File: config.mk
export PLATFORM = asap7
export DESIGN_NAME = seg_scan_capture_flat
export DESIGN_NICKNAME = d
export VERILOG_FILES = /design/src/rtl/seg_scan_capture_if.sv /design/src/rtl/seg_scan_capture.sv /design/src/flat_wrapper.sv
export SDC_FILE = /design/constraint.sdc
export NUM_CORES = 1
export LEC_CHECK = 0
export BUFFER_PORTS_ARGS = -buffer_cell BUFx2_ASAP7_75t_R
export CORE_MARGIN = 1.2
export CORE_UTILIZATION = 50
export CORNER = BC
export DETAILED_ROUTE_END_ITERATION = 6
export MAX_ROUTING_LAYER = M5
export PLACE_DENSITY = 0.76
export SLEW_MARGIN = 20
export SYNTH_ARGS = -nofsm -noshare
export SYNTH_HDL_FRONTEND = slang
export SYNTH_SLANG_ARGS = --single-unit
File: constraint.sdc
# times in ps, capacitances in fF
create_clock -name clk1 -period 250 [get_ports clk1]
set_clock_uncertainty 20 [all_clocks]
set_input_delay 0 -clock clk1 [delete_from_list [all_inputs] [get_ports clk1]]
set_output_delay 0 -clock clk1 [all_outputs]
set_load 5 [all_outputs]
File: src/rtl/seg_scan_capture_if.sv
// Multiplexed 7-segment display bus: active-low segments, digit enables and decimal point.
// The scanning driver uses master; the capture monitor uses slave.
interface seg_scan_capture_if;
   logic [6:0] seg_in;
   logic [3:0] en_in;
   logic       dp_in;

   modport master (output seg_in, en_in, dp_in);
   modport slave  (input  seg_in, en_in, dp_in);
endinterface

File: src/rtl/seg_scan_capture.sv
// Readback monitor for a scanned 7-segment bus: synchronises, waits for each digit to settle,
// decodes it back to a 4-bit code and publishes complete, in-order 4-digit frames.
module seg_scan_capture #(
   parameter int SETTLE  = 3,
   parameter int TIMEOUT = 4096
) (
   input  logic                clk1,
   input  logic                rst,
   seg_scan_capture_if.slave   bus,
   output logic [3:0]          digit0,
   output logic [3:0]          digit1,
   output logic [3:0]          digit2,
   output logic [3:0]          digit3,
   output logic [3:0]          dp_mask,
   output logic                frame_valid,
   output logic                frame_err,
   output logic                seg_err,
   output logic                stalled
);

   localparam int SW = $clog2(SETTLE + 1);
   localparam int TW = $clog2(TIMEOUT + 1);

   typedef struct packed {
      logic [3:0] en;
      logic [6:0] seg;
      logic       dp;
   } bus_t;

   typedef enum logic {ST_SYNC, ST_COLLECT} state_t;

   bus_t          sync1, sync2, prev;
   logic [SW-1:0] settle_cnt;
   logic [TW-1:0] idle_cnt;
   logic          changed, en_changed, settle_evt;
   logic          one_hot;
   logic [1:0]    cap_idx;
   logic [3:0]    dec_code;
   logic          dec_bad;
   state_t        state, nxt_state;
   logic [1:0]    idx, nxt_idx;
   logic          store, publish, err;
   logic [2:0][3:0] sh_digit;
   logic [2:0]    sh_dp;
   logic          sh_bad;

   // Idle bus is all-ones (everything active-low off), so synchronisers reset to that.
   // NOTE: sequential state uses non-blocking assignments so every flop samples pre-edge values.
   always_ff @(posedge clk1 or negedge rst) begin
      if (!rst) begin
         sync1 <= '1;
         sync2 <= '1;
         prev  <= '1;
      end else begin
         sync1 <= {bus.en_in, bus.seg_in, bus.dp_in};
         sync2 <= sync1;
         prev  <= sync2;
      end
   end

   assign changed    = (sync2 != prev);
   assign en_changed = (sync2.en != prev.en);
   assign settle_evt = !changed && (settle_cnt == SW'(SETTLE - 1));
   assign stalled    = (idle_cnt == TW'(TIMEOUT));

   always_ff @(posedge clk1 or negedge rst) begin
      if (!rst) begin
         settle_cnt <= '0;
         idle_cnt   <= '0;
      end else begin
         if (changed)                          settle_cnt <= '0;
         else if (settle_cnt != SW'(SETTLE))   settle_cnt <= settle_cnt + SW'(1);
         if (en_changed)                       idle_cnt   <= '0;
         else if (!stalled)                    idle_cnt   <= idle_cnt + TW'(1);
      end
   end

   // NOTE: every always_comb output gets a default first, so no path can infer a latch.
   always_comb begin
      one_hot = 1'b1;
      cap_idx = 2'd0;
      unique case (sync2.en)
         4'b1110: cap_idx = 2'd0;
         4'b1101: cap_idx = 2'd1;
         4'b1011: cap_idx = 2'd2;
         4'b0111: cap_idx = 2'd3;
         default: one_hot = 1'b0;
      endcase
   end

   always_comb begin
      dec_bad  = 1'b0;
      dec_code = 4'hD;
      case (sync2.seg)
         7'h40: dec_code = 4'h0;
         7'h79: dec_code = 4'h1;
         7'h24: dec_code = 4'h2;
         7'h30: dec_code = 4'h3;
         7'h19: dec_code = 4'h4;
         7'h12: dec_code = 4'h5;
         7'h02: dec_code = 4'h6;
         7'h78: dec_code = 4'h7;
         7'h00: dec_code = 4'h8;
         7'h10: dec_code = 4'h9;
         7'h7F: dec_code = 4'hF;
         7'h3F: dec_code = 4'hE;
         default: dec_bad = 1'b1;
      endcase
   end

   always_ff @(posedge clk1 or negedge rst) begin
      if (!rst) begin
         state <= ST_SYNC;
         idx   <= 2'd0;
      end else begin
         state <= nxt_state;
         idx   <= nxt_idx;
      end
   end

   // A digit0 capture always (re)starts a frame, whether from SYNC, after completion or after an error.
   always_comb begin
      nxt_state = state;
      nxt_idx   = idx;
      if (stalled) begin
         nxt_state = ST_SYNC;
      end else if (settle_evt) begin
         if (state == ST_COLLECT && one_hot && cap_idx == idx) begin
            if (idx == 2'd3) nxt_state = ST_SYNC;
            else             nxt_idx   = idx + 2'd1;
         end else if (one_hot && cap_idx == 2'd0) begin
            nxt_state = ST_COLLECT;
            nxt_idx   = 2'd1;
         end else begin
            nxt_state = ST_SYNC;
         end
      end
   end

   always_comb begin
      store   = 1'b0;
      publish = 1'b0;
      err     = 1'b0;
      if (!stalled && settle_evt) begin
         if (state == ST_COLLECT) begin
            if (one_hot && cap_idx == idx) begin
               store   = 1'b1;
               publish = (idx == 2'd3);
            end else begin
               err   = 1'b1;
               store = one_hot && (cap_idx == 2'd0);
            end
         end else begin
            store = one_hot && (cap_idx == 2'd0);
         end
      end
   end

   // NOTE: the shadow frame needs no reset; it is always rewritten from digit0 before it is published.
   always_ff @(posedge clk1) begin
      if (store) begin
         for (int i = 0; i < 3; i++) begin
            if (cap_idx == 2'(i)) begin
               sh_digit[i] <= dec_code;
               sh_dp[i]    <= ~sync2.dp;
            end
         end
         sh_bad <= (cap_idx == 2'd0) ? dec_bad : (sh_bad | dec_bad);
      end
   end

   // Digit3 is merged straight from the decoder on the completing capture.
   always_ff @(posedge clk1 or negedge rst) begin
      if (!rst) begin
         digit0      <= 4'hF;
         digit1      <= 4'hF;
         digit2      <= 4'hF;
         digit3      <= 4'hF;
         dp_mask     <= 4'b0000;
         seg_err     <= 1'b0;
         frame_valid <= 1'b0;
         frame_err   <= 1'b0;
      end else begin
         frame_valid <= publish;
         frame_err   <= err;
         if (publish) begin
            digit0  <= sh_digit[0];
            digit1  <= sh_digit[1];
            digit2  <= sh_digit[2];
            digit3  <= dec_code;
            dp_mask <= {~sync2.dp, sh_dp};
            seg_err <= sh_bad | dec_bad;
         end
      end
   end

endmodule

File: src/flat_wrapper.sv
// flat-port wrapper written by rule: the top's interface ports become plain ports
module seg_scan_capture_flat 
#(
   parameter int SETTLE  = 3,
   parameter int TIMEOUT = 4096
)
  (clk1, rst, digit0, digit1, digit2, digit3, dp_mask, frame_valid, frame_err, seg_err, stalled, bus_seg_in, bus_en_in, bus_dp_in);
  seg_scan_capture_if bus_i ();
  input  logic clk1;
  input  logic rst;
  output logic [3:0] digit0;
  output logic [3:0] digit1;
  output logic [3:0] digit2;
  output logic [3:0] digit3;
  output logic [3:0] dp_mask;
  output logic frame_valid;
  output logic frame_err;
  output logic seg_err;
  output logic stalled;
  input wire logic [$bits(bus_i.seg_in)-1:0] bus_seg_in;
  input wire logic [$bits(bus_i.en_in)-1:0] bus_en_in;
  input wire logic [$bits(bus_i.dp_in)-1:0] bus_dp_in;
  assign bus_i.seg_in = bus_seg_in;
  assign bus_i.en_in = bus_en_in;
  assign bus_i.dp_in = bus_dp_in;
  seg_scan_capture #(.SETTLE(SETTLE), .TIMEOUT(TIMEOUT)) u_core (.clk1(clk1), .rst(rst), .bus(bus_i), .digit0(digit0), .digit1(digit1), .digit2(digit2), .digit3(digit3), .dp_mask(dp_mask), .frame_valid(frame_valid), .frame_err(frame_err), .seg_err(seg_err), .stalled(stalled));
endmodule
# --- After elaboration in Yosys (flattened, before gate mapping) ---
# Cells that the tools add are included.
classes:
  bitwise_logic: 3
  n_eq_ne: 27
  n_mux: 26
  n_reduce_logical: 20
  add_sub_neg: 3
op_table:
  columns: ["operator", "count"]
  rows:
  - ["case mux 4 bit (12 select lines)", 1]
  - ["equality test 7 bit (second input constant)", 4]
  - ["2-to-1 mux 13 bit", 2]
  - ["equality test 7 x 5 -> 1 bit (second input constant)", 3]
  - ["equality test 7 x 6 -> 1 bit (second input constant)", 3]
  - ["2-to-1 mux 1 bit", 17]
  - ["adder 13 x 1 -> 13 bit (second input constant)", 1]
  - ["equality test 13 bit (second input constant)", 1]
  - ["equality test 4 bit (second input constant)", 3]
  - ["!= test 12 bit", 1]
  - ["OR reduction 12 bit", 1]
  - ["2-to-1 mux 2 bit", 5]
  - ["AND reduction 2 bit", 4]
  - ["equality test 7 x 2 -> 1 bit (second input constant)", 1]
  - ["logical NOT 7 bit", 1]
  - ["equality test 2 bit (second input constant)", 3]
  - ["logical AND 1 bit", 6]
  - ["!= test 2 bit (second input constant)", 3]
  - ["case mux 2 bit (3 select lines)", 1]
  - ["nonzero test 2 bit", 3]
  - ["adder 2 x 1 -> 2 bit (second input constant)", 2]
  - ["equality test 4 x 3 -> 1 bit (second input constant)", 1]
  - ["!= test 4 bit", 1]
  - ["AND reduction 4 bit", 1]
  - ["8 further kinds", 10]
totals:
  word_cells: 107
  out_inout_bits: 24
  in_bits: 14
  reg_bits: 93

# --- Logic depth before layout (Yosys ltp) ---
# Gate-level depths: netlist of run 1.
depth:
  word_depth: 8
  depth_mapped: 11
  ltp_nobuf: 7

# --- Worst setup path after synthesis of run 1 ---
# No wires, ideal clock.
synth_path:
  path_kind: "reg2reg"
  from: "register u_core.sync2[9] (netlist bit)"
  to: "register u_core.dp_mask[3]"
  n_path_buf: 2
  t_required_ps: 215.3
  slack_ps: -23.6
  stages_incl_launch_ff: 10
  setup_ps: 14.7
  period_less_slack_ps: 273.6
  t_arrival_ps: 238.9
  path_cell_list: "DFFASRHQNx1 > XNOR2x2 > AND4x2 > AND3x4 > NAND3x2 > OR4x1 > BUFx6f > BUFx6f > NAND2x1 > OA21x2"
synth_between:
  elab_chain_len: 7
  elab_cells_between_ends: 16
  classes_between: "eq/ne: 6; mux: 5; reduce/logical: 5"
synth_rtl:
  columns: ["item", "line_no", "source"]
  rows:
  - ["from (decl)", "seg_scan_capture.sv:32", "bus_t sync1, sync2, prev;"]
  - ["from (signal assigned)", "seg_scan_capture.sv:56", "sync2 <= sync1;"]
  - ["equality test 4 x 3 -> 1 bit or equality test 4 bit (tied branches)", "seg_scan_capture.sv:82", "unique case (sync2.en)"]
  - ["case mux 2 bit (3 select lines) or OR reduction 4 bit (tied branches)", null, null]
  - ["equality test 2 bit or 2-to-1 mux 1 bit (tied branches)", "seg_scan_capture.sv:146, seg_scan_capture.sv:82", null]
  - ["logical AND 1 bit", "seg_scan_capture.sv:146", "if (one_hot && cap_idx == idx) begin"]
  - ["2-to-1 mux 1 bit", "seg_scan_capture.sv:146", null]
  - ["2-to-1 mux 1 bit", "seg_scan_capture.sv:145", "if (state == ST_COLLECT) begin"]
  - ["2-to-1 mux 1 bit (*)", "seg_scan_capture.sv:144", "if (!stalled && settle_evt) begin"]
  - ["to (signal assigned)", "seg_scan_capture.sv:191", "dp_mask <= {~sync2.dp, sh_dp};"]
  - ["to (decl)", "seg_scan_capture.sv:14", "output logic [3:0] dp_mask,"]
# Every way passes the cells marked *; elsewhere a longest branch is shown, timed or not.
# A chain may end at the register's enable or synchronous reset.

# --- Worst setup path in the final report of run 1 ---
layout_path:
  from: "register u_core.sync2[4] (netlist bit)"
  to: "register u_core.dp_mask[3]"
layout_between:
  elab_chain_len: 5
layout_rtl:
  columns: ["item", "line_no", "source"]
  rows:
  - ["!= test 12 bit", "seg_scan_capture.sv:61", "assign changed = (sync2 != prev);"]
  - ["logical NOT 1 bit", "seg_scan_capture.sv:63", "assign settle_evt = !changed && (settle_cnt == SW'(SETTLE - 1));"]
  - ["logical AND 1 bit", "seg_scan_capture.sv:63", null]
  - ["logical AND 1 bit", "seg_scan_capture.sv:144", null]
  - ["2-to-1 mux 1 bit", "seg_scan_capture.sv:144", null]
# No other way between the ends.

==> impl_metrics.tcl, run 1 <==
set metrics [dict create \
    grt_pass1_wl_mm 1.86 \
    drt-total-wl_mm 1.11 \
    path_cells "XNOR2x2, AND4x1, AND3x4, NAND3x2, OR4x2, BUFx6f, NAND2x1, OA21x2" \
    ys_ff_latch 93 \
    cts_made_buffers 9 \
    ant_nets 0 \
    async_reset_ff_share_pct 82.8 \
    cts_buffer_depth 2 \
    layout_commonest_cell "BUFx2" \
    crit_path_end_kind "flop" \
    die_area_um2 176 \
    hold_violations 0 \
    status "finished, violations left" \
    die_w_um 13.3 \
    drc 0 \
    peakVddDrop_mv 5.74 \
    core-area_um2 114 \
    synth-seq-area-share_pct 57.1 \
    period_share_pct 102 \
    via_per_inst 5.86 \
    setup_ws_ps -5.35 \
    synthToLayoutAreaGrowth_pct 36.5 \
    wire_per_inst_um 1.58 \
    drive_gt1_share_pct 45.6 \
    insertion_delay_ps 50 \
    grt_setup_unrepaired "true" \
    dr.pass1.iters 4 \
    cts-root-buf "BUFx4" \
    path_clk_slew_ps 24 \
    hp-class "in2async" \
    worst_slew_pin_slew_ps 89.1 \
    p_leak_uw 0.0458 \
    diodes 0 \
    placed_area_um2 70.0 \
    max-cap-violations 0 \
    path_buf_inv 1 \
    grt_usage_pct 10.4 \
    synthDistinctLibCells 37 \
    yosys.area.top_type_share_pct 49.3 \
    synth_ff_type "DFFASRHQNx1" \
    syn_area_um2 59.2 \
    htreeDepth 3 \
    fin_crit_ps 255 \
    setup_tns_ps -87.3 \
    power_uw 898 \
    cp_slowest_cell "DFFASRHQNx1" \
    failed_checks "negative setup slack" \
    clock_sinks 93 \
    path_class "reg2reg" \
    synthCells 362 \
    cp.required_ps 265 \
    first_iter_violations 134 \
    syn_area_per_cell_um2 0.164 \
    fin_area_um2 80.9 \
    startpoint_type "flop" \
    final_cell_mix "127 x BUFx2, 77 x DFFASRHQNx1, 77 x TIEHIx1" \
    ys_top_cells_by_area "DFFASRHQNx1 49%, DFFHQNx1 7.9%, NAND2x1 4.9%" \
    num_rows 39 \
    place_ws_ps -8.00 \
    grt_overflow 0 \
    fmax_mhz 3920 \
    cp_top_family "simple AND/OR/NAND/NOR gates" \
    setup_viol 26 \
    fin_util_pct 71.1 \
    die-height_um 13.3 \
    port_buffers 37 \
    p_per_area_nw_per_um2 11100 \
    crit_path_max_fanout 6 \
    relSlewSlack_pct 72.2 \
    start_util_pct 52.1 \
    vias 4121 \
    slew_violations 0 \
    gp_congestion 0.581 \
    grt_max_degree 28 \
    io_pins 38 \
    cp_slowest_stage_delay_ps 54 \
    hpwl_um 687 \
    synth_top_cell_by_area "DFFASRHQNx1" \
    grt_pass1_vias 4006 \
    cp_data_arrival_time_ps 270 \
    nets 634 \
    yosysWarnings 1 \
    cts_tree "done" \
]
==> worst reg2reg max path: stages (launching register included) <==
cell	delay (ps)
DFFASRHQNx1	54
XNOR2x2	26
AND4x1	22
AND3x4	22
NAND3x2	9
OR4x2	41
BUFx6f	20
NAND2x1	11
OA21x2	17
==> layout make-up <==
type                    count  area [um^2]
clock inverters             5        0.671
inverters                  58         2.67
tie cells                  77         3.37
clock buffers              11         1.47
well taps                  78         2.27
flip-flops and latches     93         33.9
fillers                   523         32.9
repair buffers            189         15.4
multi-input cells         192         21.2
==> cell families after synthesis <==
logic type      share of synthesized area (%)
other cells                            0.0738
simple gates                             20.0
xor+xnor                                 4.41
compound gates                           10.8
flops                                    57.1
buf+inv                                  7.56
==> power breakdown <==
part,total (uW),internal (uW),switching (uW)
clock,368,164,204
combinational,115,60.3,54.5
sequential,415,408,7.01
total,898,633,266
==> worst paths after layout <==
check / from / cells after the start / to / slack (ps)
min in group clk1: u_core.sync1[5]$_DFF_PN1_ / 1 / u_core.sync2[5]$_DFF_PN1_ / 9
setup reg to reg: u_core.sync2[4]$_DFF_PN1_ / 8 / u_core.dp_mask[3]$_DFFE_PN0P_ / -5
max in group asynchronous: rst / 7 / u_core.sync1[9]$_DFF_PN1_ / 122
hold reg to reg: u_core.sync1[5]$_DFF_PN1_ / 1 / u_core.sync2[5]$_DFF_PN1_ / 9
hold / removal: rst / 6 / u_core.dp_mask[3]$_DFFE_PN0P_ / 2
setup / recovery: u_core.sync2[4]$_DFF_PN1_ / 8 / u_core.dp_mask[3]$_DFFE_PN0P_ / -5
==> timing repair <==
action,4_1_cts,5_1_grt
endpoints found under the hold margin,89,0
pin swaps,6,13
setup buffers,7,9
cloned,2,0
hold buffers,90,0
gates resized for setup,9,6
setup endpoints to repair,32,33
==> cell usage after synthesis (3+ instances only) <==
| library cell | instances |
|---|---|
| OR4x1 | 4 |
| INVx2 | 5 |
| BUFx6f | 3 |
| OR2x2 | 5 |
| AND3x1 | 19 |
| AND2x4 | 10 |
| AND5x1 | 3 |
| OR3x1 | 14 |
| AND4x1 | 12 |
| XOR2x2 | 3 |
| BUFx2 | 9 |
| DFFASRHQNx1 | 77 |
| AND2x2 | 11 |
| NAND2x1 | 33 |
| BUFx3 | 4 |
| AOI21x1 | 16 |
| OA21x2 | 27 |
| INVx1 | 52 |
| XNOR2x1 | 3 |
| DFFHQNx1 | 16 |
| AO21x1 | 6 |
| XNOR2x2 | 10 |
==> per-stage QoR <==
stage | hold slack [ps] | std cells
floorplan | -45.8 | 438
global placement | -19.0 | 579
detailed placement | -18.9 | 579
CTS | 1.29 | 694
global route | 3.03 | 703
finish | 2.03 | 703
==> registers in the layout (all words and copies together) (netlist names), 12 cells and up <==
signal,count
u_core.sync1,12
u_core.prev,12
u_core.sh_digit,12
u_core.idle_cnt,13
u_core.sync2,12
==> layer usage <==
| layer | share of wire, % | global-route usage (%) | routed length [um] | vias to the layer above |
|---|---|---|---|---|
| M5 | 2.7 | 2.49 | 30 | 0 |
| M7 | 0 | - | 0 | - |
| M1 | - | - | - | 1598 |
| M2 | 35 | 17.2 | 393 | 2277 |
| M6 | 0 | - | 0 | 0 |
| M3 | 54 | 17.3 | 599 | 216 |
| M4 | 7.8 | 1.86 | 87 | 30 |
(Power assumes the default switching activity.)
==> run 2: changes to the inputs <==
CTS_BUF_LIST = BUFx16f_ASAP7_75t_R   (was default)
==> impl_metrics.tcl, run 2 (same netlist as run 1, synthesis figures left out) <==
set metrics [dict create \
    setup_tns_ps -79.8 \
    worst_slew_pin_slew_ps 84.6 \
    placed_area_um2 70.0 \
    rrSetupSlack_ps -5 \
    fin_cells 693 \
    die_area_um2 176 \
    slew_violations 0 \
    status "finished, violations left" \
    grt_usage_pct 10.1 \
    drt-total-wl_mm 1.13 \
    fmax_mhz 3920 \
    port_buffers 37 \
    reg2reg_from "u_core.sync2[11]$_DFF_PN1_" \
    top_register "u_core.idle_cnt" \
    gp_congestion 0.581 \
    path_buf_inv 3 \
    power_frac_clock_pct 53.7 \
    die_w_um 13.3 \
    drive_gt1_share_pct 45.0 \
    cts_made_buffers 9 \
    relSlewSlack_pct 73.6 \
    num_rows 39 \
    cp_slowest_cell "DFFASRHQNx1" \
    cp_top_family "simple AND/OR/NAND/NOR gates" \
    nets 624 \
    r2r_end "u_core.dp_mask[3]$_DFFE_PN0P_" \
    multiInputGateArea_um2 21.3 \
    fin_crit_ps 255 \
    m4_length_um 84 \
    setup_ws_ps -4.99 \
    dr.pass1.iters 3 \
    fin_area_um2 82.0 \
    failed_checks "negative setup slack" \
    wire_per_inst_um 1.63 \
    io_pins 38 \
    startpoint_type "flop" \
    htreeDepth 3 \
    cp.required_ps 253 \
    drc 0 \
    m2_length_um 404 \
    switchingPower_uw 302 \
    grt_pass1_vias 3826 \
    die-height_um 13.3 \
    ant_nets 0 \
    vias 4077 \
    max-cap-violations 0 \
    via_per_inst 5.88 \
    p_int_uw 849 \
    crit_top_cell "AO21x1" \
    path_depth 9 \
    cts_tree "done" \
    path_clk_slew_ps 10 \
    setup_viol 25 \
    cp_slowest_stage_delay_ps 47 \
    dp_cells 579 \
    diodes 0 \
    synthToLayoutAreaGrowth_pct 38.4 \
    core-area_um2 114 \
    dr_wl_m3_um 608 \
    power_uw 1150 \
    layout_commonest_cell "BUFx2" \
    hold_violations 0 \
    start_util_pct 52.1 \
    clock_sinks 93 \
    period_share_pct 102 \
    grt_max_degree 28 \
    crit_path_max_fanout 7 \
    peakVddDrop_mv 9.05 \
    path_cells "BUFx3, INVx2, OR3x1, AO21x1, AO21x1, OR4x2, BUFx6f, NAND2x1, OA21x2" \
    final_cell_mix "115 x BUFx2, 77 x DFFASRHQNx1, 77 x TIEHIx1" \
    hpwl_um 687 \
    power_frac_comb_pct 9.8 \
    hp-class "in2async" \
    path_class "reg2reg" \
    cts_buffer_depth 2 \
    cp_data_arrival_time_ps 258 \
    insertion_delay_ps 39 \
    reg2reg_depth 9 \
    crit_path_end_kind "flop" \
    largest_register_ffs 13 \
    fillers 515 \
    p_seq_share_pct 36.5 \
    critPathCapture "u_core.dp_mask[3]$_DFFE_PN0P_" \
    first_iter_violations 138 \
    startpoint "u_core.sync2[11]$_DFF_PN1_" \
    p_leak_uw 0.0471 \
    regArea_um2 33.9 \
    grt_setup_unrepaired "true" \
    switching_share_pct 26.3 \
    hold_ws_ps 8.31 \
    grt_overflow 0 \
    grt_pass1_wl_mm 1.81 \
    p_per_area_nw_per_um2 14000 \
    cts-root-buf "BUFx16f" \
]
run 2: cell types whose count changed in the layout (fill, tap and decap cells not counted), sizes merged:
cell  delta
BUF     -11
INV      +1
run 2: what timing repair did:
action / 4_1_cts / 5_1_grt
endpoints found under the hold margin: 45 / 0
resized for setup: 5 / 9
gates cloned: 1 / 1
setup buffers: 8 / 10
setup endpoints to repair: 33 / 33
hold buffers: 78 / 0
pin swaps: 10 / 12
run 2: routing by layer:
| layer | part of all wire, % | vias up | track usage, % |
|---|---|---|---|
| M7 | 0 | - | - |
| M6 | 0 | 0 | - |
| M5 | 2.7 | 0 | 2.42 |
| M4 | 7.4 | 33 | 2.02 |
| M3 | 54 | 214 | 16.2 |
| M2 | 36 | 2252 | 17.3 |
| M1 | - | 1578 | - |
run 2: metrics by stage:
step,setup WS [ps],utilization (%)
after global routing,-10.5,72.1
after detailed placement,-8.00,61.6
after CTS,-3.78,70.9
after global placement,-5.31,61.6
after floorplan,-18.5,-
final,-4.99,72.1
run 2: cell type report:
type | instances | share of cell area (%)
sequential | 93 | 41.3
multi-input combinational | 192 | 25.9
timing repair buffer | 179 | 17.9
tie | 77 | 4.11
clock buffer | 10 | 3.91
inverter | 58 | 3.25
tap | 78 | 2.77
clock inverter | 6 | 0.889
run 2: power groups by stage:
stage | Sequential [uW] | Combinational [uW] | Clock, uW
after global placement | 430 | 75.3 | 0
after detailed placement | 430 | 76.3 | 0
after global routing | 420 | 118 | 642
final | 420 | 112 | 619
after floorplan | 428 | 49.1 | 0
after CTS | 421 | 107 | 625
run 2: worst min-delay path: stages:
cell and delay, ps:
BUFx2 10, BUFx2 11, BUFx2 11, BUFx2 11, BUFx2 13, BUFx3 29
run 2: worst min-delay path by stage:
stage / cells after the start / end / from
2_1_floorplan: 0 / u_core.digit0[0]$_DFFE_PN1P_ / rst
5_1_grt: 6 / u_core.idle_cnt[0]$_DFFE_PN0P_ / rst
6_report: 6 / u_core.idx[1]$_DFFE_PN0P_ / rst
3_3_place_gp: 1 / u_core.sync1[6]$_DFF_PN1_ / bus_seg_in[5]
3_5_place_dp: 1 / u_core.sync1[6]$_DFF_PN1_ / bus_seg_in[5]
4_1_cts: 6 / u_core.idx[0]$_DFFE_PN0P_ / rst
==> run 3: changes to the inputs <==
ABC_AREA = 1   (was default)
==> impl_metrics.tcl, run 3 <==
set metrics [dict create \
    startpoint "u_core.sync2[11]$_DFF_PN1_" \
    reg2reg_from "u_core.sync2[11]$_DFF_PN1_" \
    clock_sinks 93 \
    p_leak_uw 0.0515 \
    r2r_end "u_core.digit3[2]$_DFFE_PN1P_" \
    vias 4677 \
    die_area_um2 205 \
    synth-seq-area-share_pct 47.7 \
    synth_ff_type "DFFASRHQNx1" \
    start_util_pct 51.7 \
    io_pins 38 \
    setup_ws_ps -6.77 \
    cts_buffer_depth 2 \
    hold_violations 0 \
    cts-root-buf "BUFx16f" \
    dr.pass1.iters 3 \
    drc 0 \
    grt_setup_unrepaired "true" \
    drive_gt1_share_pct 33.6 \
    grt_max_degree 26 \
    max-cap-violations 0 \
    ant_nets 0 \
    m2_length_um 447 \
    via_per_inst 5.66 \
    relSlewSlack_pct 78.5 \
    synthToLayoutAreaGrowth_pct 33.6 \
    status "finished, violations left" \
    core-area_um2 137 \
    dp_cells 715 \
    top_register "u_core.idle_cnt" \
    fin_cells 826 \
    die-height_um 14.3 \
    hpwl_um 860 \
    worst_slew_pin_slew_ps 68.9 \
    hold_ws_ps 2.40 \
    drt-total-wl_mm 1.20 \
    crit_path_max_fanout 10 \
    synth.most_common_cell "INVx1" \
    fin_crit_ps 257 \
    async_reset_ff_share_pct 82.8 \
    grt_usage_pct 9.84 \
    gp_congestion 0.623 \
    yosysWarnings 1 \
    dr_wl_m3_um 660 \
    largest_register_ffs 13 \
    grt_overflow 0 \
    path_cells "INVx2, NOR2x2, NAND2x1, NAND2x1, XOR2x2, NOR2x2, NAND3x2, NOR2x2, BUFx6f, AO21x1, NAND2x1" \
    path_clk_slew_ps 10 \
    cp_slowest_cell "DFFASRHQNx1" \
    diodes 0 \
    final_cell_mix "114 x BUFx2, 91 x INVx1, 77 x DFFASRHQNx1, 77 x TIEHIx1, 58 x NAND2x1" \
    port_buffers 37 \
    cp_data_arrival_time_ps 259 \
    cts_tree "done" \
    syn_area_um2 70.9 \
    critPathCapture "u_core.digit3[2]$_DFFE_PN1P_" \
    syn_area_per_cell_um2 0.147 \
    synthDistinctLibCells 33 \
    rrSetupSlack_ps -7 \
    failed_checks "negative setup slack" \
    die_w_um 14.3 \
    m4_length_um 68 \
    yosys-top-cells-count "90 x INVx1, 77 x DFFASRHQNx1, 59 x NAND2x1" \
    grt_pass1_vias 4690 \
    crit_path_end_kind "flop" \
    startpoint_type "flop" \
    fmax_mhz 3890 \
    synthCells 482 \
    num_rows 43 \
    setup_viol 30 \
    ys_ff_latch 93 \
    grt_pass1_wl_mm 2.07 \
    slew_violations 0 \
    yosys.area.top_type_share_pct 41.1 \
    ys_top_cells_by_area "DFFASRHQNx1 41%, NAND2x1 7.3%, DFFHQNx1 6.6%" \
    p_per_area_nw_per_um2 11900 \
    cp.required_ps 252 \
    setup_tns_ps -149 \
    nets 749 \
    cts_made_buffers 9 \
    cp_slowest_stage_delay_ps 54 \
    reg2reg_depth 11 \
    period_share_pct 103 \
    hp-class "in2async" \
    synth_top_cell_by_area "DFFASRHQNx1" \
    first_iter_violations 93 \
    wire_per_inst_um 1.46 \
    htreeDepth 3 \
    insertion_delay_ps 38 \
    peakVddDrop_mv 5.91 \
    path_class "reg2reg" \
    layout_commonest_cell "BUFx2" \
]
run 3: cell count changes after synthesis, sizes merged, moves of 7 or more:
cell   change
INV       +37
OA21      -24
AOI21      +8
NOR2      +48
NAND2     +27
XNOR2      -9
AND2      -16
OAI21      +8
NOR3      +17
NAND3     +27
OR3       -12
AO21      +20
XOR2       +7
run 3: final cells by class:
type / count / area, um^2
tap: 86 / 2.51
clock buffer: 9 / 2.89
fill: 669 / 42.5
clock inverter: 7 / 0.510
sequential: 93 / 33.9
inverter: 95 / 4.27
multi-input combinational: 274 / 31.7
tie: 77 / 3.37
timing repair buffer: 185 / 15.7
run 3: per-layer routing:
metal,global-route usage [%],vias to the layer above,part of all wire [%]
M1,-,1921,-
M2,15.7,2559,37
M3,16.6,176,55
M4,1.79,21,5.7
M5,2.42,0,2.2
M6,-,0,0
M7,-,-,0
run 3: per-stage QoR:
| stage | util (%) | setup slack [ps] | total power, uW | cell area [um^2] |
|---|---|---|---|---|
| global route | 69.0 | -13.7 | 1160 | 94.8 |
| detailed placement | 60.7 | -6.37 | 533 | 83.4 |
| global placement | 60.7 | -3.36 | 531 | 83.4 |
| CTS | 68.1 | -5.45 | 1130 | 93.5 |
| floorplan | - | -24.6 | 498 | 75.0 |
| finish | 69.0 | -6.77 | 1130 | 94.8 |
run 3: cells by family (layout without fill, tap and decap cells):
logic type	after synthesis	in the layout	synth area share (%)
flops	93	93	47.7
buf+inv	114	296	8.61
other cells	1	77	0.0617
simple gates	192	192	30.1
compound gates	68	68	10.3
xor+xnor	14	14	3.16
run 3: worst min path at each step:
stage	endpoint	slack [ps]	depth (start not counted)
2_1_floorplan	u_core.digit0[0]$_DFFE_PN1P_	-46	0
3_3_place_gp	u_core.sync1[6]$_DFF_PN1_	-19	1
3_5_place_dp	u_core.sync1[4]$_DFF_PN1_	-19	1
4_1_cts	u_core.settle_cnt[0]$_DFFE_PN0P_	1	6
5_1_grt	u_core.state$_DFFE_PN0P_	5	6
6_report	u_core.state$_DFFE_PN0P_	2	6
run 3: what timing repair did:
item | CTS | global route
setup endpoints to repair | 39 | 41
cloned | 1 | 2
gates resized for setup | 3 | 12
setup buffers | 10 | 5
hold endpoints to repair | 89 | 0
hold buffers | 77 | 0
pin swaps | 3 | 5
run 3: report_power, final:
part           leakage (uW)  switching [uW]  internal (uW)
registers            0.0110            6.50            414
clock network       0.00328             233            340
logic                0.0372            74.1           62.2
run 3: worst max-delay path, delay by kind of cell, from the launching register on:
family          cells  cell delay (ps)
xor+xnor            1               27
buf+inv             2               35
flops               1               54
compound gates      1               18
simple gates        7               82
